[config.mk]
export PLATFORM = asap7
export DESIGN_NAME = des_subkey_gen
export DESIGN_NICKNAME = d
export VERILOG_FILES = /design/src/rtl/des_pkg.sv /design/src/rtl/des_subkey_gen.sv
export SDC_FILE = /design/constraint.sdc
export NUM_CORES = 1
export LEC_CHECK = 0
export ABC_AREA = 1
export ABC_CLOCK_PERIOD_IN_PS = 712
export BUFFER_PORTS_ARGS = -buffer_cell BUFx2_ASAP7_75t_R
export CORE_ASPECT_RATIO = 0.5
export CORE_MARGIN = 2.5
export CORE_UTILIZATION = 50
export CORNER = WC
export DETAILED_ROUTE_END_ITERATION = 8
export GPL_TIMING_DRIVEN = 0
export PLACE_DENSITY = 0.72
export SYNTH_ARGS = -nofsm -noshare
export SYNTH_HDL_FRONTEND = slang
export SYNTH_SLANG_ARGS = --single-unit
export TNS_END_PERCENT = 30
[constraint.sdc]
# times in ps, capacitances in fF
create_clock -name clk -period 712 [get_ports clk]
set_input_delay 71.2 -clock clk [delete_from_list [all_inputs] [get_ports clk]]
set_output_delay 71.2 -clock clk [all_outputs]
set_load 2 [all_outputs]
[src/rtl/des_pkg.sv]
// DES key-schedule tables and bit-permutation helpers shared by the subkey
// generator and the round datapath.
package des_pkg;

  typedef enum logic {IDLE = 1'b0, STREAM = 1'b1} state_t;

  // PC-1 in DES bit numbering (1 = key MSB); first 28 entries form C, last 28 form D
  localparam int PC1_TBL [56] = '{
    57, 49, 41, 33, 25, 17,  9,
     1, 58, 50, 42, 34, 26, 18,
    10,  2, 59, 51, 43, 35, 27,
    19, 11,  3, 60, 52, 44, 36,
    63, 55, 47, 39, 31, 23, 15,
     7, 62, 54, 46, 38, 30, 22,
    14,  6, 61, 53, 45, 37, 29,
    21, 13,  5, 28, 20, 12,  4
  };

  // PC-2 in DES bit numbering over the 56-bit {C,D}
  localparam int PC2_TBL [48] = '{
    14, 17, 11, 24,  1,  5,
     3, 28, 15,  6, 21, 10,
    23, 19, 12,  4, 26,  8,
    16,  7, 27, 20, 13,  2,
    41, 52, 31, 37, 47, 55,
    30, 40, 51, 45, 33, 48,
    44, 49, 39, 56, 34, 53,
    46, 42, 50, 36, 29, 32
  };

  localparam logic [1:0] SHIFT [16] = '{
    2'd1, 2'd1, 2'd2, 2'd2, 2'd2, 2'd2, 2'd2, 2'd2,
    2'd1, 2'd2, 2'd2, 2'd2, 2'd2, 2'd2, 2'd2, 2'd1
  };

  function automatic logic [55:0] pc1(input logic [63:0] k);
    logic [55:0] r;
    logic [5:0]  src;
    logic [5:0]  dst;
    r = '0;
    for (int i = 0; i < 56; i++) begin
      src = 6'(64 - PC1_TBL[i]);
      dst = 6'(55 - i);
      r[dst] = k[src];
    end
    return r;
  endfunction

  function automatic logic [47:0] pc2(input logic [55:0] cd);
    logic [47:0] r;
    logic [5:0]  src;
    logic [5:0]  dst;
    r = '0;
    for (int i = 0; i < 48; i++) begin
      src = 6'(56 - PC2_TBL[i]);
      dst = 6'(47 - i);
      r[dst] = cd[src];
    end
    return r;
  endfunction

  function automatic logic [27:0] rotl28(input logic [27:0] x, input logic [1:0] n);
    return (n == 2'd2) ? {x[25:0], x[27:26]} : {x[26:0], x[27]};
  endfunction

  function automatic logic [27:0] rotr28(input logic [27:0] x, input logic [1:0] n);
    return (n == 2'd2) ? {x[1:0], x[27:2]} : {x[0], x[27:1]};
  endfunction

endpackage

[src/rtl/des_subkey_gen.sv]
// Streams DES round subkeys K1..K16 (encrypt) or K16..K1 (decrypt) one per
// valid/ready handshake, rotating C/D in place instead of storing all subkeys.
module des_subkey_gen
  import des_pkg::*;
(
  input  logic        clk,
  input  logic        rst,
  input  logic        start,
  input  logic        decrypt,
  input  logic [63:0] key,
  output logic [47:0] subkey,
  output logic        subkey_valid,
  input  logic        subkey_ready,
  output logic [3:0]  key_num,
  output logic        busy,
  output logic        done
);

  state_t      state;
  state_t      next_state;
  logic [27:0] c;
  logic [27:0] d;
  logic        mode;
  logic [55:0] cd_init;
  logic        handshake;
  logic        last;
  logic [3:0]  next_num;

  assign cd_init   = pc1(key);
  assign handshake = (state == STREAM) && subkey_ready;
  assign last      = mode ? (key_num == 4'd0) : (key_num == 4'd15);
  assign next_num  = key_num + 4'd1;

  always_ff @(posedge clk) begin
    if (rst) state <= IDLE;
    else     state <= next_state;
  end

  always_comb begin
    next_state = state;
    case (state)
      IDLE:    if (start) next_state = STREAM;
      STREAM:  if (handshake && last) next_state = IDLE;
      default: next_state = IDLE;
    endcase
  end

  always_comb begin
    busy         = (state == STREAM);
    subkey_valid = (state == STREAM);
  end

  // Encrypt walks forward rotating left by the upcoming shift; decrypt undoes
  // the current shift, which lands on C0/D0 for K16 without pre-rotation.
  always_ff @(posedge clk) begin
    if (rst) begin
      c       <= '0;
      d       <= '0;
      key_num <= '0;
      mode    <= 1'b0;
      done    <= 1'b0;
    end else begin
      done <= 1'b0;
      if (state == IDLE) begin
        if (start) begin
          mode <= decrypt;
          if (decrypt) begin
            c       <= cd_init[55:28];
            d       <= cd_init[27:0];
            key_num <= 4'd15;
          end else begin
            c       <= rotl28(cd_init[55:28], SHIFT[0]);
            d       <= rotl28(cd_init[27:0], SHIFT[0]);
            key_num <= 4'd0;
          end
        end
      end else if (handshake) begin
        if (last) begin
          done <= 1'b1;
        end else if (!mode) begin
          c       <= rotl28(c, SHIFT[next_num]);
          d       <= rotl28(d, SHIFT[next_num]);
          key_num <= next_num;
        end else begin
          c       <= rotr28(c, SHIFT[key_num]);
          d       <= rotr28(d, SHIFT[key_num]);
          key_num <= key_num - 4'd1;
        end
      end
    end
  end

  assign subkey = pc2({c, d});

endmodule
After elaboration in Yosys (flattened, before gate mapping)
Memories as Yosys holds them, arrays and structs flattened.
Cells that the tools add are included.

storage, ports and cells
  register bits after elaboration = 63
  bits in read-only memories = 64
  input port bits = 69
  output and inout bits = 55
  word-level logic and storage cells = 59
  memories = 2

cells by class
  add/sub/neg operators = 2
  order comparisons = 2
  equal/unequal tests = 5
  mux-type cells = 31
  bitwise operators = 4
  reduce and logical (&&, ||, !) cells = 7

memory list
  name              words  width  rd ports  clocked after Yosys merged registers in  write ports  line                  RTL
  (name not given)  16     2      1         0                                        0            des_subkey_gen.sv:86  d <= rotr28(d, SHIFT[key_num]);
  (name not given)  16     2      1         0                                        0            des_subkey_gen.sv:82  d <= rotl28(d, SHIFT[next_num]);

operators with widths
  kind                                                                      number
  28-bit 2-to-1 mux                                                         16
  4-bit 2-to-1 mux                                                          6
  5-bit >= comparator (second input constant)                               2
  4-bit inverter with 5-bit output                                          2
  2-bit 2-to-1 mux                                                          4
  4-bit by 1-bit adder with 4-bit output (second input constant)            1
  2-bit equality test (second input constant)                               2
  4-bit equality test (second input constant)                               1
  4-bit zero test                                                           1
  1-bit 2-to-1 mux                                                          4
  4-bit by 1-bit subtractor with 4-bit output (second input constant)       1
  3-bit AND reduction                                                       1
  3-bit OR reduction                                                        1
  1-bit logical AND                                                         2
  2-bit by 1-bit inequality test with 1-bit output (second input constant)  1
  2-bit inequality test (second input constant)                             1
  1-bit inverter                                                            2
  1-bit case mux with 2 select lines                                        1
  2-bit AND reduction                                                       1
  2-bit nonzero test                                                        1

Depth between registers and ports, before layout
Gate-level depths: netlist (run 1).

  depth after elaboration = 11
  mapped depth = 10
  mapped depth without buffers = 7

Least setup slack after synthesis (run 1)
OpenSTA, ideal clock, no wires.

  path type = reg2reg
  from = register key_num[1]
  to = register c[0]
  data arrival time = 412.1 ps
  required time = 682.0 ps
  path slack = 270.0 ps
  stages on the path, launching flop included = 10
  path buffers = 2
  cells stage by stage = DFFHQNx1 > NAND2x1 > NOR2x1 > NAND2x1 > NAND2x1 > OAI21x1 > BUFx3 > BUFx6f > OAI21x1 > AOI21x1

on the way
  word-level cells in the longest chain between the ends = 11
  elaborated cells between the ends (all ways) = 22

RTL lines
  element                                                 line                  RTL
  start, declared                                         des_subkey_gen.sv:14  output logic [3:0] key_num,
  start signal, assigned                                  des_subkey_gen.sv:83  key_num <= next_num;
  start signal, assigned                                  des_subkey_gen.sv:87  key_num <= key_num - 4'd1;
  4-bit by 1-bit adder with 4-bit output                  des_subkey_gen.sv:32  assign next_num = key_num + 4'd1;
  4-bit inverter with 5-bit output (implied by the code)  des_subkey_gen.sv:81  c <= rotl28(c, SHIFT[next_num]);
  memory read 16 x 2 bit                                  --
  2-bit 2-to-1 mux (2 in a row)                           --
  2-bit equality test                                     --
  28-bit 2-to-1 mux                                       des_pkg.sv:63         return (n == 2'd2) ? {x[25:0], x[27:26]} : {x[26:0], x[27]};
  28-bit 2-to-1 mux                                       des_subkey_gen.sv:80  end else if (!mode) begin
  28-bit 2-to-1 mux                                       des_subkey_gen.sv:78  if (last) begin
  28-bit 2-to-1 mux                                       des_subkey_gen.sv:77  end else if (handshake) begin
  28-bit 2-to-1 mux                                       des_subkey_gen.sv:64  if (state == IDLE) begin
  end signal, assigned                                    des_subkey_gen.sv:68  c <= cd_init[55:28];
  end signal, assigned                                    des_subkey_gen.sv:81
  end signal, assigned                                    des_subkey_gen.sv:85  c <= rotr28(c, SHIFT[key_num]);
  end, declared                                           des_subkey_gen.sv:21  logic [27:0] c;

Several ways; a longest one is shown, not always the timed one. The select of a mux whose other input is x is not followed.
A chain may end at the register's enable or synchronous reset.

Worst setup path after layout (run 1)
  from = register state (netlist: busy)
  to = output subkey_valid

RTL lines
  element                 line                  RTL
  start, declared         des_subkey_gen.sv:19  state_t state;
  start signal, assigned  des_subkey_gen.sv:36  else state <= next_state;
  end, declared           des_subkey_gen.sv:12  output logic subkey_valid,

No word-level cell between the ends.

==> results, run 1 <==
- Entering global routing, the biggest net connects 12 pins.
- Detailed placement finished with a half-perimeter wire length of roughly 2.3 mm.
- After clock tree synthesis, the clock-pin slew on the worst setup and hold paths is roughly 22 ps.
- The netlist uses 17 different library cells.
- The aggregate global-route resource usage is 0.0861.
- The ratio of cells with drive above 1 in the final layout is 0.294.
- For this run, the slowest stage of the critical path takes 103 ps.
- Counting every sink on the clock net gives 63.
- The count of nets left with antenna violations once routing finished came out at 0.
- The placeable core region is 227 sq um.
- The iteration count of the initial detailed-routing pass is 5.
- The worst setup path is captured at an output pin.
- The maximum number of buffers from clock root to sink is 2.
- By startpoint and endpoint, the worst setup path is classified as reg2out.
- The part of the total power dissipated in sequential elements is 0.248.
- TritonCTS built the clock tree.
- The routability-driven placement congestion ratio is between 0.5 and 0.6.
- For the pin with the worst max-slew slack, the measured transition is approximately 150 ps.
- Dividing the detail-routed wire length by the instance count gives 2.36 microns.
- For this run, the number of Yosys warnings is 1.
- The worst voltage drop across the vdd grid is between 0.0015 and 0.002 V.
- The share of the Yosys chip area taken by registers is 0.157.
- The element type at the critical path start is a register.
- The die covers 420 sq um.
- The total chip power is roughly 400 uW.
- The layout overhead on the synthesized area is 11.0%.
- Across the run, the number of max-cap violations was 0.
- The flop and latch count out of synthesis is 63.
- The combinational share of power is 0.564.
- In this run the core area contains 39 standard-cell rows.
- The count of endpoints failing hold in the final timing report is 0.
- The worst hold path belongs to the class in2reg.
- In this run the count of I/O pins placed on the die edge is ~120.
- Data on the critical path arrives at its endpoint at slightly above 500 ps.
- The count of port buffers added during placement is between 100 and 150.
- In this run, post-CTS repair resized a total of 0 instances.
- The die is 15.8 microns tall.
- The floorplan step set the die width to ~27 microns.
- The synthesized area per cell is approximately 0.11 sq um.
- Setup violations remaining at the end of the flow were counted as 0.
- The worst slew slack as a fraction of its limit is 0.532.
- The number of instances in the synthesized netlist is roughly 1100.
- The root buffer cell chosen for the clock tree is BUFx8.
- The repair_antennas step left the layout with diodes totalling 0.
- Across all hold checks on the routed design, the worst slack comes to 41.3 ps.
- Using the TritonRoute via totals, the vias-per-cell ratio works out to ~7.6.
- The via count of the first global-routing pass is 9042.
- The worst path needs 589 ps of the cycle, external delays included.
- The first global-routing pass estimated 4.72 mm of wire.
- The flow ran to the end, and the final reports show no timing, DRC or antenna violations.
- The setup TNS is 0 ps.
- Among cell families on the critical path, the largest total delay comes from buffers and inverters.
- For this run the aggregate overflow at the end of global routing stands at 0.
- The share of total power consumed by net switching is 0.447.
- Once the clock tree was built, the setup fixing pass inserted 0 buffers.
- Of all nets on the critical path, the largest fanout is 11.
- For this configuration, the core starts out at a cell density of 0.514.
- The internal portion of the total power is 222 uW.
- In the routed design, unresolved DRC markers number 0.
- The final route contains ~10000 vias.
- The M4 layer wire length in the routed design is between 300 and 400 microns.
- For the worst-skew pair, the clock arrives at the later sink with an insertion delay of about 80 ps.
- The detailed router put a total of 1.08 mm of wire on M2.
- The cell that appears most often on the critical path is BUFx2.
- The critical path goes through INVx1 > BUFx2 > BUFx2 > BUFx2 > BUFx2.
- The buffers plus inverters on the worst setup path is 5.
- The total count of max-transition violations in the final report is 0.
- The core utilization of the finished layout is 0.571.
- The routed length on M3 is 1.49 mm.
- The TritonCTS buffer count is 9.
- STA puts the critical path data required time at between 600 and 700 ps.
- The mapped netlist covers around 120 sq um.
- The analysis attributes to cell leakage a power of around 1.4 uW.
- Wires add up to ~3 mm.
- For this design, the slowest cell found on the critical path is DFFHQNx1.
- The clock network power share is 0.189.
- For this design the total switching power over the nets is 180 uW.
- After detailed routing, no signal wire sits above M6.
- The iteration-0 DRC count of the detailed router is between 200 and 250.
- In this run the number of H-tree levels came out at 3.
- The number of hold buffers added after CTS was 0.
- The number of nets in the synthesized netlist is 1135.
- The power density over the cells is 3110 mW/mm^2.
- The number of nets at the end of the flow is about 1300.
- The fraction of the cycle the final worst path needs is 0.827.
- Setup repair after global routing left no endpoint under its margin.
- The fmax is ~1700 MHz.
- The worst clock skew is ~5.9 ps.
## cell type report
cell class | count | area (sq um)
well taps | 78 | 2.27
multi-input cells | 722 | 81.0
fillers | 1276 | 97.4
flip-flops and latches | 63 | 18.4
plain buffers | 153 | 11.7
inverters | 128 | 5.61
repair buffers | 115 | 8.38
clock buffers | 14 | 2.16
## power by group through the flow
stage	sequential (uW)	combinational [uW]	clock (uW)
6_report	99.7	227	76.0
2_1_floorplan	102	189	0
3_5_place_dp	102	227	0
4_1_cts	99.8	227	76.3
5_1_grt	100	237	80.0
3_3_place_gp	102	224	0
## worst paths after layout
| check | cells after the start | start | slack [ps] | to |
|---|---|---|---|---|
| max | 5 | busy | 123 | subkey_valid |
| min | 3 | subkey_ready | 41 | busy |
| max reg2reg | 9 | key_num[1] | 192 | c[8] |
| min reg2reg | 3 | c[10] | 124 | c[10] |
## worst min-delay path, stage by stage
cell and delay (ps):
BUFx2 22, AOI21x1 14, OA21x2 36
## cell usage after synthesis
master    number  share of area
AND2x2        61          0.046
AND3x1         2         0.0015
AO21x1       113          0.085
AOI21x1      176           0.18
BUFx2        132          0.082
BUFx3         13         0.0097
BUFx4          5         0.0044
BUFx6f         3         0.0037
DFFHQNx1      63           0.16
INVx1        127          0.048
INVx2          1        0.00050
NAND2x1        8         0.0060
NAND2x2        1         0.0012
NAND3x1       57          0.078
NOR2x1        10         0.0075
OA21x2         6         0.0052
OAI21x1      288           0.29
## placed cells by master, fill, tap and decap left out
master    synthesis  final
AO21x1          113    113
BUFx4f            0      2
NAND2x2           1      1
AND2x2           61     61
NAND2x1           8      8
BUFx8             0      9
DFFHQNx1         63     63
INVx2             1      1
BUFx6f            3      3
NAND3x1          57     57
NOR2x1           10     10
BUFx10            0      1
BUFx2           132    249
OA21x2            6      6
AND3x1            2      2
INVx1           127    127
AOI21x1         176    176
BUFx4             5      5
BUFx3            13     13
OAI21x1         288    288
## state kept, by name, indices dropped and copies added, names as in the netlist
signal and flops:
key_num 4, done 1, c 28, busy 1
mode 1, d 28
## layer usage
| metal | track usage | vias up |
|---|---|---|
| M1 | - | 3812 |
| M2 | 0.191 | 5234 |
| M3 | 0.176 | 554 |
| M4 | 0.0260 | 112 |
| M5 | 0.0230 | 2 |
| M6 | 0 | 0 |
| M7 | 0 | - |
## through the flow
step | cells | setup WS (ps) | cell area [sq um]
after detailed placement | 1259 | 199 | 127
after CTS | 1273 | 127 | 130
after floorplan | 1066 | 270 | 117
after global routing | 1273 | 105 | 130
after global placement | 1259 | 200 | 127
final | 1273 | 123 | 130
## logic make-up (layout without fill, tap and decap cells)
kind of cell / after synthesis / count (layout) / share of synthesized area
and+or+nand+nor: 139 / 139 / 0.140
AOI/OAI and AO/OA: 583 / 583 / 0.554
buffers and inverters: 281 / 410 / 0.148
DFF: 63 / 63 / 0.157
(Power assumes the default switching activity.)
==> run 2, diff against run 1 <==
--- a/config.mk
+++ b/config.mk
@@ -6,7 +6,7 @@
 export NUM_CORES = 1
 export LEC_CHECK = 0
 export ABC_AREA = 1
-export ABC_CLOCK_PERIOD_IN_PS = 712
+export ABC_CLOCK_PERIOD_IN_PS = 560
 export BUFFER_PORTS_ARGS = -buffer_cell BUFx2_ASAP7_75t_R
 export CORE_ASPECT_RATIO = 0.5
 export CORE_MARGIN = 2.5
==> constraint.sdc (replaced) <==
# times in ps, capacitances in fF
create_clock -name clk -period 560 [get_ports clk]
set_input_delay 56 -clock clk [delete_from_list [all_inputs] [get_ports clk]]
set_output_delay 56 -clock clk [all_outputs]
set_load 2 [all_outputs]
==> run 2 against run 1 <==
Die area unchanged; non-clock buffer count did not move; final area barely moved; critical path depth did not move; utilization barely moved; cell count is the same; register-to-register slack got worse by 150 ps; critical endpoint unchanged; largest power group unchanged; highest routed layer unchanged.
==> results, run 2 (synthesis gave the netlist of run 1 again) <==
- The clock tree from TritonCTS is built.
- For this design the static power due to leakage is 1.41 uW.
- The total overflow reported by the global router is 0.
- The pre-antenna-repair detailed-routing pass consisted of 6 iterations.
- In the final layout, the registers with the most flip-flops are c x28, d x28, key_num x4.
- In this run the tool buffered the top-level ports with approximately 120 buffer cells.
- The depth of the most critical reg-to-reg path is 9.
- The via count of the routed design is just under 10000.
- The required time of the critical path is 504 ps.
- The destination of the worst register-to-register timing path is c[8].
- The mean number of vias per cell is 7.65.
- The clock reaches the later pin of the worst-skew pair after around 81 ps.
- The post-CTS repair timing setup buffer count is 0.
- The maximum number of buffers from clock root to sink is 2.
- The hold buffer count at cts is 0.
- The post-detailed-route wirelength per cell is ~2.4 microns.
- Timing analysis after detailed placement gives a worst setup slack of 47.4 ps.
- The register-to-register setup slack is 39 ps.
- The die covers 420 sq um.
- The count of endpoints failing hold in the final timing report is 0.
- In the global route stage, overall resource usage came out at 0.0861.
- Derived from the worst setup path, the maximum achievable clock frequency is about 1900 MHz.
- In this run the worst hold path is classified as in2reg.
- From synthesis to final layout, the design area changed by 11.0%.
- The startpoint identified for the worst register-to-register timing path is key_num[1].
- Across all hold checks on the routed design, the worst slack comes to ~26 ps.
- The clock arrives with 5.95 ps of skew.
- The worst hold path begins at subkey_ready.
- The run finished with clean final reports.
- The shortest period the worst path allows is 540 ps.
- Fill cells in the final layout number 1275.
- The final worst setup slack is 20.2 ps.
- The via count of the first global-routing pass was ~9000.
- The total count of max-transition violations in the final report is 0.
- From bottom edge to top edge, the die measures between 15 and 20 microns.
- The number of nets at the end of the flow is approximately 1300.
- Dividing the final minimum period by the clock period gives 0.964.
- The worst hold path was traced through 3 stages.
- The CTS H-tree depth is 3.
- The tool flagged a number of max-cap violations equal to 0.
- In this run the count of I/O pins placed on the die edge is 124.
- Setup violations remaining at the end of the flow were counted as 0.
- Setup repair after global routing left no endpoint under its margin.
- The endpoint class of the critical path is an output pin.
- Data on the critical path arrives at its endpoint at around 480 ps.
- The worst hold path terminates at busy.
- The worst setup path is of the reg2out kind.
- The post-detailed-route count of antenna-violating nets is 0.
- Of all nets on the critical path, the largest fanout is 11.
- Excluding fillers, the count of instances in the completed layout stands at between 1000 and 1500.
- Leaving out fill and tap cells, the most frequent cell in the layout is OAI21x1.
- The number of placed instances with taps included is between 1000 and 1500.
- The cell chosen for the clock root is BUFx8.
- In the layout the commonest cells are 288 x OAI21x1, 249 x BUFx2, 176 x AOI21x1.
- The post-DP HPWL is 2.31 mm.
- The number of remaining DRC errors is 0.
- The first global-routing pass estimated between 4 and 5 mm of wire.
- The placement row count is 39.
- The initial utilization of the core area, before any placement, comes to 0.514.
- In this run, CTS created clock tree buffers numbering 9.
- The total detailed-routing wirelength is approximately 3 mm.
- The clock edge transition at the registers on the reported setup and hold paths is around 22 ps.
- The antenna cell count is 0.
- The placeable core region is 227 sq um.
- From left edge to right edge, the die measures around 27 microns.
- At the pin with the least slew margin, the transition time is 150 ps.
- For this run, the share of the core covered by cells in the final layout is 0.571.
- Entering global routing, the biggest net connects 12 pins.
- The power density over the cells is between 3000 and 4000 mW/mm^2.
- The worst slew slack as a fraction of its limit is 0.531.
- The worst-case IR drop observed on VDD is between 0.0015 and 0.002 V.
- In the final layout, the share of cells above drive strength 1 is 0.295.
- The element type at the critical path start is a register.
- The setup TNS is 0 ps.
- The iteration-0 DRC count of the detailed router is around 200.
- The routability-driven placement congestion ratio is approximately 0.58.
- Counting every sink on the clock net gives 63.
-- run 2: worst max-delay path by stage --
stage               startpoint           end  slack, ps  depth (start not counted)
finish                    busy  subkey_valid         20                          5
detailed placement  key_num[1]          c[7]         47                          9
floorplan           key_num[1]          c[0]        118                          9
global placement    key_num[1]          c[6]         48                          9
global route              busy  subkey_valid          3                          5
CTS                       busy  subkey_valid         23                          5
-- run 2: cell type report --
cell class	instances	area, sq um	share of cell area
inverters	128	5.63	0.0435
clock buffers	14	2.16	0.0167
well taps	78	2.27	0.0176
multi-input cells	722	81.0	0.625
flip-flops and latches	63	18.4	0.142
plain buffers	153	11.7	0.0904
repair buffers	115	8.38	0.0647
-- run 2: where the power goes --
group	switching, uW	total [uW]	internal, uW
sequential	4.14	127	122
combinational	184	288	103
clock	40.6	96.7	56.1
-- run 2: layer usage --
| metal | track usage | wire length [microns] | vias up |
|---|---|---|---|
| M1 | - | - | 3812 |
| M2 | 0.191 | 1080 | 5244 |
| M3 | 0.176 | 1490 | 569 |
| M4 | 0.0260 | 302 | 114 |
| M5 | 0.0230 | 132 | 2 |
| M6 | 0 | 1 | 0 |
| M7 | 0 | 0 | - |
-- run 2: metrics by stage --
step,instance area (sq um),total power (uW)
4_1_cts,130,512
6_report,130,512
5_1_grt,130,530
3_5_place_dp,127,418
3_3_place_gp,127,414
2_1_floorplan,117,370
-- run 2: what timing repair did --
action                                 4_1_cts  5_1_grt
resized for setup                            1        0
setup endpoints to repair                    1        0
endpoints found under the hold margin        0        0
-- run 2: worst max-delay path, stage by stage, from the launching register on --
cell and delay (ps):
DFFHQNx1 107, INVx2 57, BUFx2 72, BUFx2 83, BUFx2 48, BUFx2 31
==> run 3, diff against run 2 <==
--- a/config.mk
+++ b/config.mk
@@ -5,7 +5,6 @@
 export SDC_FILE = /design/constraint.sdc
 export NUM_CORES = 1
 export LEC_CHECK = 0
-export ABC_AREA = 1
 export ABC_CLOCK_PERIOD_IN_PS = 560
 export BUFFER_PORTS_ARGS = -buffer_cell BUFx2_ASAP7_75t_R
 export CORE_ASPECT_RATIO = 0.5
@@ -14,7 +13,8 @@
 export CORNER = WC
 export DETAILED_ROUTE_END_ITERATION = 8
 export GPL_TIMING_DRIVEN = 0
-export PLACE_DENSITY = 0.72
+export PLACE_DENSITY = 0.73
+export SLEW_MARGIN = 0
 export SYNTH_ARGS = -nofsm -noshare
 export SYNTH_HDL_FRONTEND = slang
 export SYNTH_SLANG_ARGS = --single-unit
==> run 3 against run 2 <==
Combinational power down 22%; hold slack better by 3.4 ps; total power down 15%; count of clock-buffer cells in the layout up 1; global-route usage up 0.29 points; final area down 13%; via count down 7.9%; synthesized cell count down 21%; critical path type is now reg2reg.
==> results, run 3 <==
- Yosys instantiated no cell more often than BUFx2.
- The floorplan step defined a die boundary enclosing approximately 380 sq um.
- The number of standard cells in the final layout excluding fillers is 1052.
- The antenna cell count is 0.
- The most common flop cell mapped by yosys is DFFHQNx1.
- The wire-length estimate of the detail-placed layout is 2.18 mm.
- In this run, placement finished with an instance count of approximately 1000.
- The fraction of registers with async set or reset after synthesis is 0.
- The post-synthesis compound-gate area fraction was 0.476.
- The flow ran to the end, and the final reports show no timing, DRC or antenna violations.
- The share of the Yosys chip area taken by registers is 0.183.
- The leakage power of the design is approximately 1.5 uW.
- The number of instances in the synthesized netlist is 847.
- The buffers plus inverters on the worst setup path is 3.
- The post-detailed-route wirelength per cell is around 2.8 microns.
- The flop and latch count out of synthesis is 63.
- The routed layout has 8975 vias.
- Of the total synthesized cell area, the portion taken by XOR and XNOR cells is 0.00319.
- The routability-driven placement congestion ratio is approximately 0.59.
- The worst hold path belongs to the class in2reg.
- In this run the critical register-to-register path is launched from key_num[2].
- From bottom edge to top edge, the die measures between 15 and 20 microns.
- The total detailed-routing wirelength is approximately 2.9 mm.
- Averaged over all synthesized cells, the footprint is ~0.12 sq um.
- In this run the power density over the cells is about 3900 mW/mm^2.
- Counting buffers and inverters, the worst setup path is 8 cells deep.
- The commonest cells after synthesis are 126 x BUFx2, 95 x OA211x2, 64 x INVx1, 63 x DFFHQNx1, 55 x OAI21x1.
- In this run the clock root is driven by a BUFx4.
- Clock-pin slew was measured on the worst setup and hold paths at between 30 and 40 ps.
- In the final layout, the registers with the most flip-flops are c x28, d x28, key_num x4.
- The iteration-0 DRC count of the detailed router is 216.
- The startpoint of the lowest-slack hold path is subkey_ready.
- Of the total power, combinational logic draws 0.514.
- The destination of the worst register-to-register timing path is d[19].
- Detailed routing placed a total of around 1.3 mm of wire on M3.
- Of the post-synthesis cell area, the dominant cell type holds 0.183.
- The clock passes through at most 2 buffers.
- roughly 120 I/O pins were placed.
- The final setup violation count is 0.
- The floorplan has 36 rows.
- The total clock sinks is 63.
- The post-synthesis adder-cell area fraction is 0.
- The fmax is 1950 MHz.
- The netlist uses 29 different library cells.
- The count of nets left with antenna violations once routing finished came out at 0.
- For this block, wires on M2 add up to ~1.1 mm.
- The slew at the pin with the worst max-slew slack is 143 ps.
- The clock tree synthesis step divided the H-tree into 3 levels.
- Leaving out fill and tap cells, the most frequent cell in the layout is BUFx2.
- The share of total power dissipated in the clock network is 0.173.
- Clock latency on the worst-skew pair, taken at its later pin, is between 90 and 100 ps.
- During placement, the flow inserted port buffers numbering 115.
- By area, the combinational part of the netlist is dominated by compound AO/OA/AOI/OAI gates.
- The depth of the most critical reg-to-reg path is 8.
- The synthesized net count is slightly above 900.
- Setup repair after global routing left no endpoint under its margin.
- The internal power component is around 270 uW.
- The element type at the critical path start is a register.
- Among all stages on the critical path, the largest delay is contributed by DFFHQNx1.
- The worst voltage drop across the vdd grid is between 0.001 and 0.0015 V.
- Buffers inserted to repair hold after CTS numbered 0.
- Of the total power, registers draw 0.312.
- The type of the setup path with the least slack is reg2reg.
- For hold timing, the worst endpoint is done.
- For this run, the post-layout net count is ~1000.
- The fill cell instance count of the final layout is approximately 1100.
- The layout overhead on the synthesized area is 12.2%.
- Yosys attributes the largest share of cell area to DFFHQNx1 18%, AO211x2 12%, OA211x2 11%.
- The number of gates resized after CTS is 0.
- The TritonCTS buffer count is 9.
- The worst clock skew is about 7.1 ps.
- In the detailed route, the total length drawn on M4 is around 340 microns.
- The number of remaining DRC errors is 0.
- For the worst setup path, the data required time is ~630 ps.
- The critical path goes through BUFx3 > AND4x1 > BUFx6f > NAND2x1 > AO32x1 > AND3x2 > BUFx2 > AO221x1.
- In this design, the largest share of critical-path delay is due to buffers and inverters.
- The finished cells cover about 110 sq um.
- The maximum number of pins on one net before global-route repair is 12.
- After global routing the overflow that remains totals 0.
- The largest area contributor in the synthesized netlist is DFFHQNx1.
- Data arrives at the worst endpoint at 583 ps.
- The via count of the first global-routing pass is between 7000 and 8000.
- In the final layout, the share of cells above drive strength 1 is 0.584.
- The worst pin sits at a relative slew slack of 0.553.
- The net load switching power is approximately 160 uW.
- The post-CTS repair timing setup buffer count is 0.
- The floorplan step set the die width to around 25 microns.
- For this run, the number of Yosys warnings is 1.
- After floorplanning, the core was sized to cover a little under 200 sq um.
- The clock tree from TritonCTS is built.
- In this run the worst path has a maximum fanout of 10.
- In the routed layout, each cell is associated on average with a via count of 8.53.
- The register-to-register setup slack is 48 ps.
- The setup TNS is 0 ps.
- Of the total synthesized cell area, the portion taken by AND, OR, NAND and NOR gates is 0.186.
- The endpoint class of the critical path is a register.
- For this configuration, the core starts out at a cell density of 0.517.
- The total count of max-transition violations in the final report is 0.
- After synthesis the cells add up to about 100 sq um.
- The fraction of the cycle the final worst path needs is 0.913.
- The reported max-cap violation count is 0.
- The first-pass GRT wire length is 4.31 mm.
- The shortest period the worst path allows is between 500 and 600 ps.
- The count of endpoints failing hold in the final timing report was 0.
- For this run, the total global-route usage over all layers was measured as 0.0890.
- In the layout the commonest cells are 248 x BUFx2, 95 x OA211x2, 64 x INVx1.
- Of the total power, the share spent switching nets is 0.369.
- The number of cells on the worst hold path is 4.
- The iteration count of the initial detailed-routing pass is 4.
- For this run, the slowest stage of the critical path takes slightly below 80 ps.
- Summing all placed instances gives a cell area of between 100 and 150 sq um.
[run 3: cell types whose count changed after synthesis, sizes merged, moves of 49 or more]
cell	change
OAI21	-233
AOI21	-172
OA211	+95
AO21	-85
INV	-64
NAND3	-57
AO211	+52
AO221	+52
AND3	+51
OR3	+49
[run 3: stage by stage]
step           setup WS (ps)  total power [uW]  hold slack, ps   util
2_1_floorplan            123               321            93.2      -
3_3_place_gp            32.6               361             123  0.571
3_5_place_dp            28.5               363             122  0.571
4_1_cts                 23.4               435            25.6  0.579
5_1_grt                 35.1               450            27.5  0.580
6_report                48.5               437            29.4  0.580
[run 3: worst max-delay path by stage]
stage / slack, ps / start / end
floorplan: 123 / key_num[0] / c[18]
global placement: 33 / key_num[0] / c[10]
detailed placement: 28 / key_num[0] / c[10]
CTS: 23 / key_num[2] / c[10]
global route: 35 / key_num[0] / c[27]
finish: 48 / key_num[2] / d[19]
[run 3: power by group through the flow]
stage          Combinational (uW)  Sequential [uW]  Clock, uW
5_1_grt                       233              137       79.0
3_3_place_gp                  221              140          0
3_5_place_dp                  223              140          0
6_report                      225              136       75.6
4_1_cts                       223              136       75.8
2_1_floorplan                 184              137          0
[run 3: cell families (layout without fill, tap and decap cells)]
kind of cell,count (synthesis),after routing
buf+inv,216,349
flops,63,63
simple gates,213,213
xor+xnor,2,2
compound gates,353,353
[run 3: tightest hold or removal path, stage by stage]
cell     delay (ps)
BUFx2            24
NAND2x1          19
AO21x1           29
NOR2x1           15
[run 3: final cells by class]
type	count	area, sq um	area share
well taps	72	2.10	0.0186
multi-input cells	568	66.8	0.593
clock buffers	15	1.53	0.0136
repair buffers	118	8.60	0.0764
plain buffers	152	12.5	0.111
flip-flops and latches	63	18.4	0.163
inverters	64	2.80	0.0248
[run 3: per-layer routing]
metal | share of wire | track usage | up-vias
M1 | - | - | 3325
M2 | 0.38 | 0.207 | 4834
M3 | 0.45 | 0.168 | 706
M4 | 0.12 | 0.0291 | 108
M5 | 0.049 | 0.0280 | 2
M6 | 0.0010 | 0 | 0
M7 | 0 | 0 | -
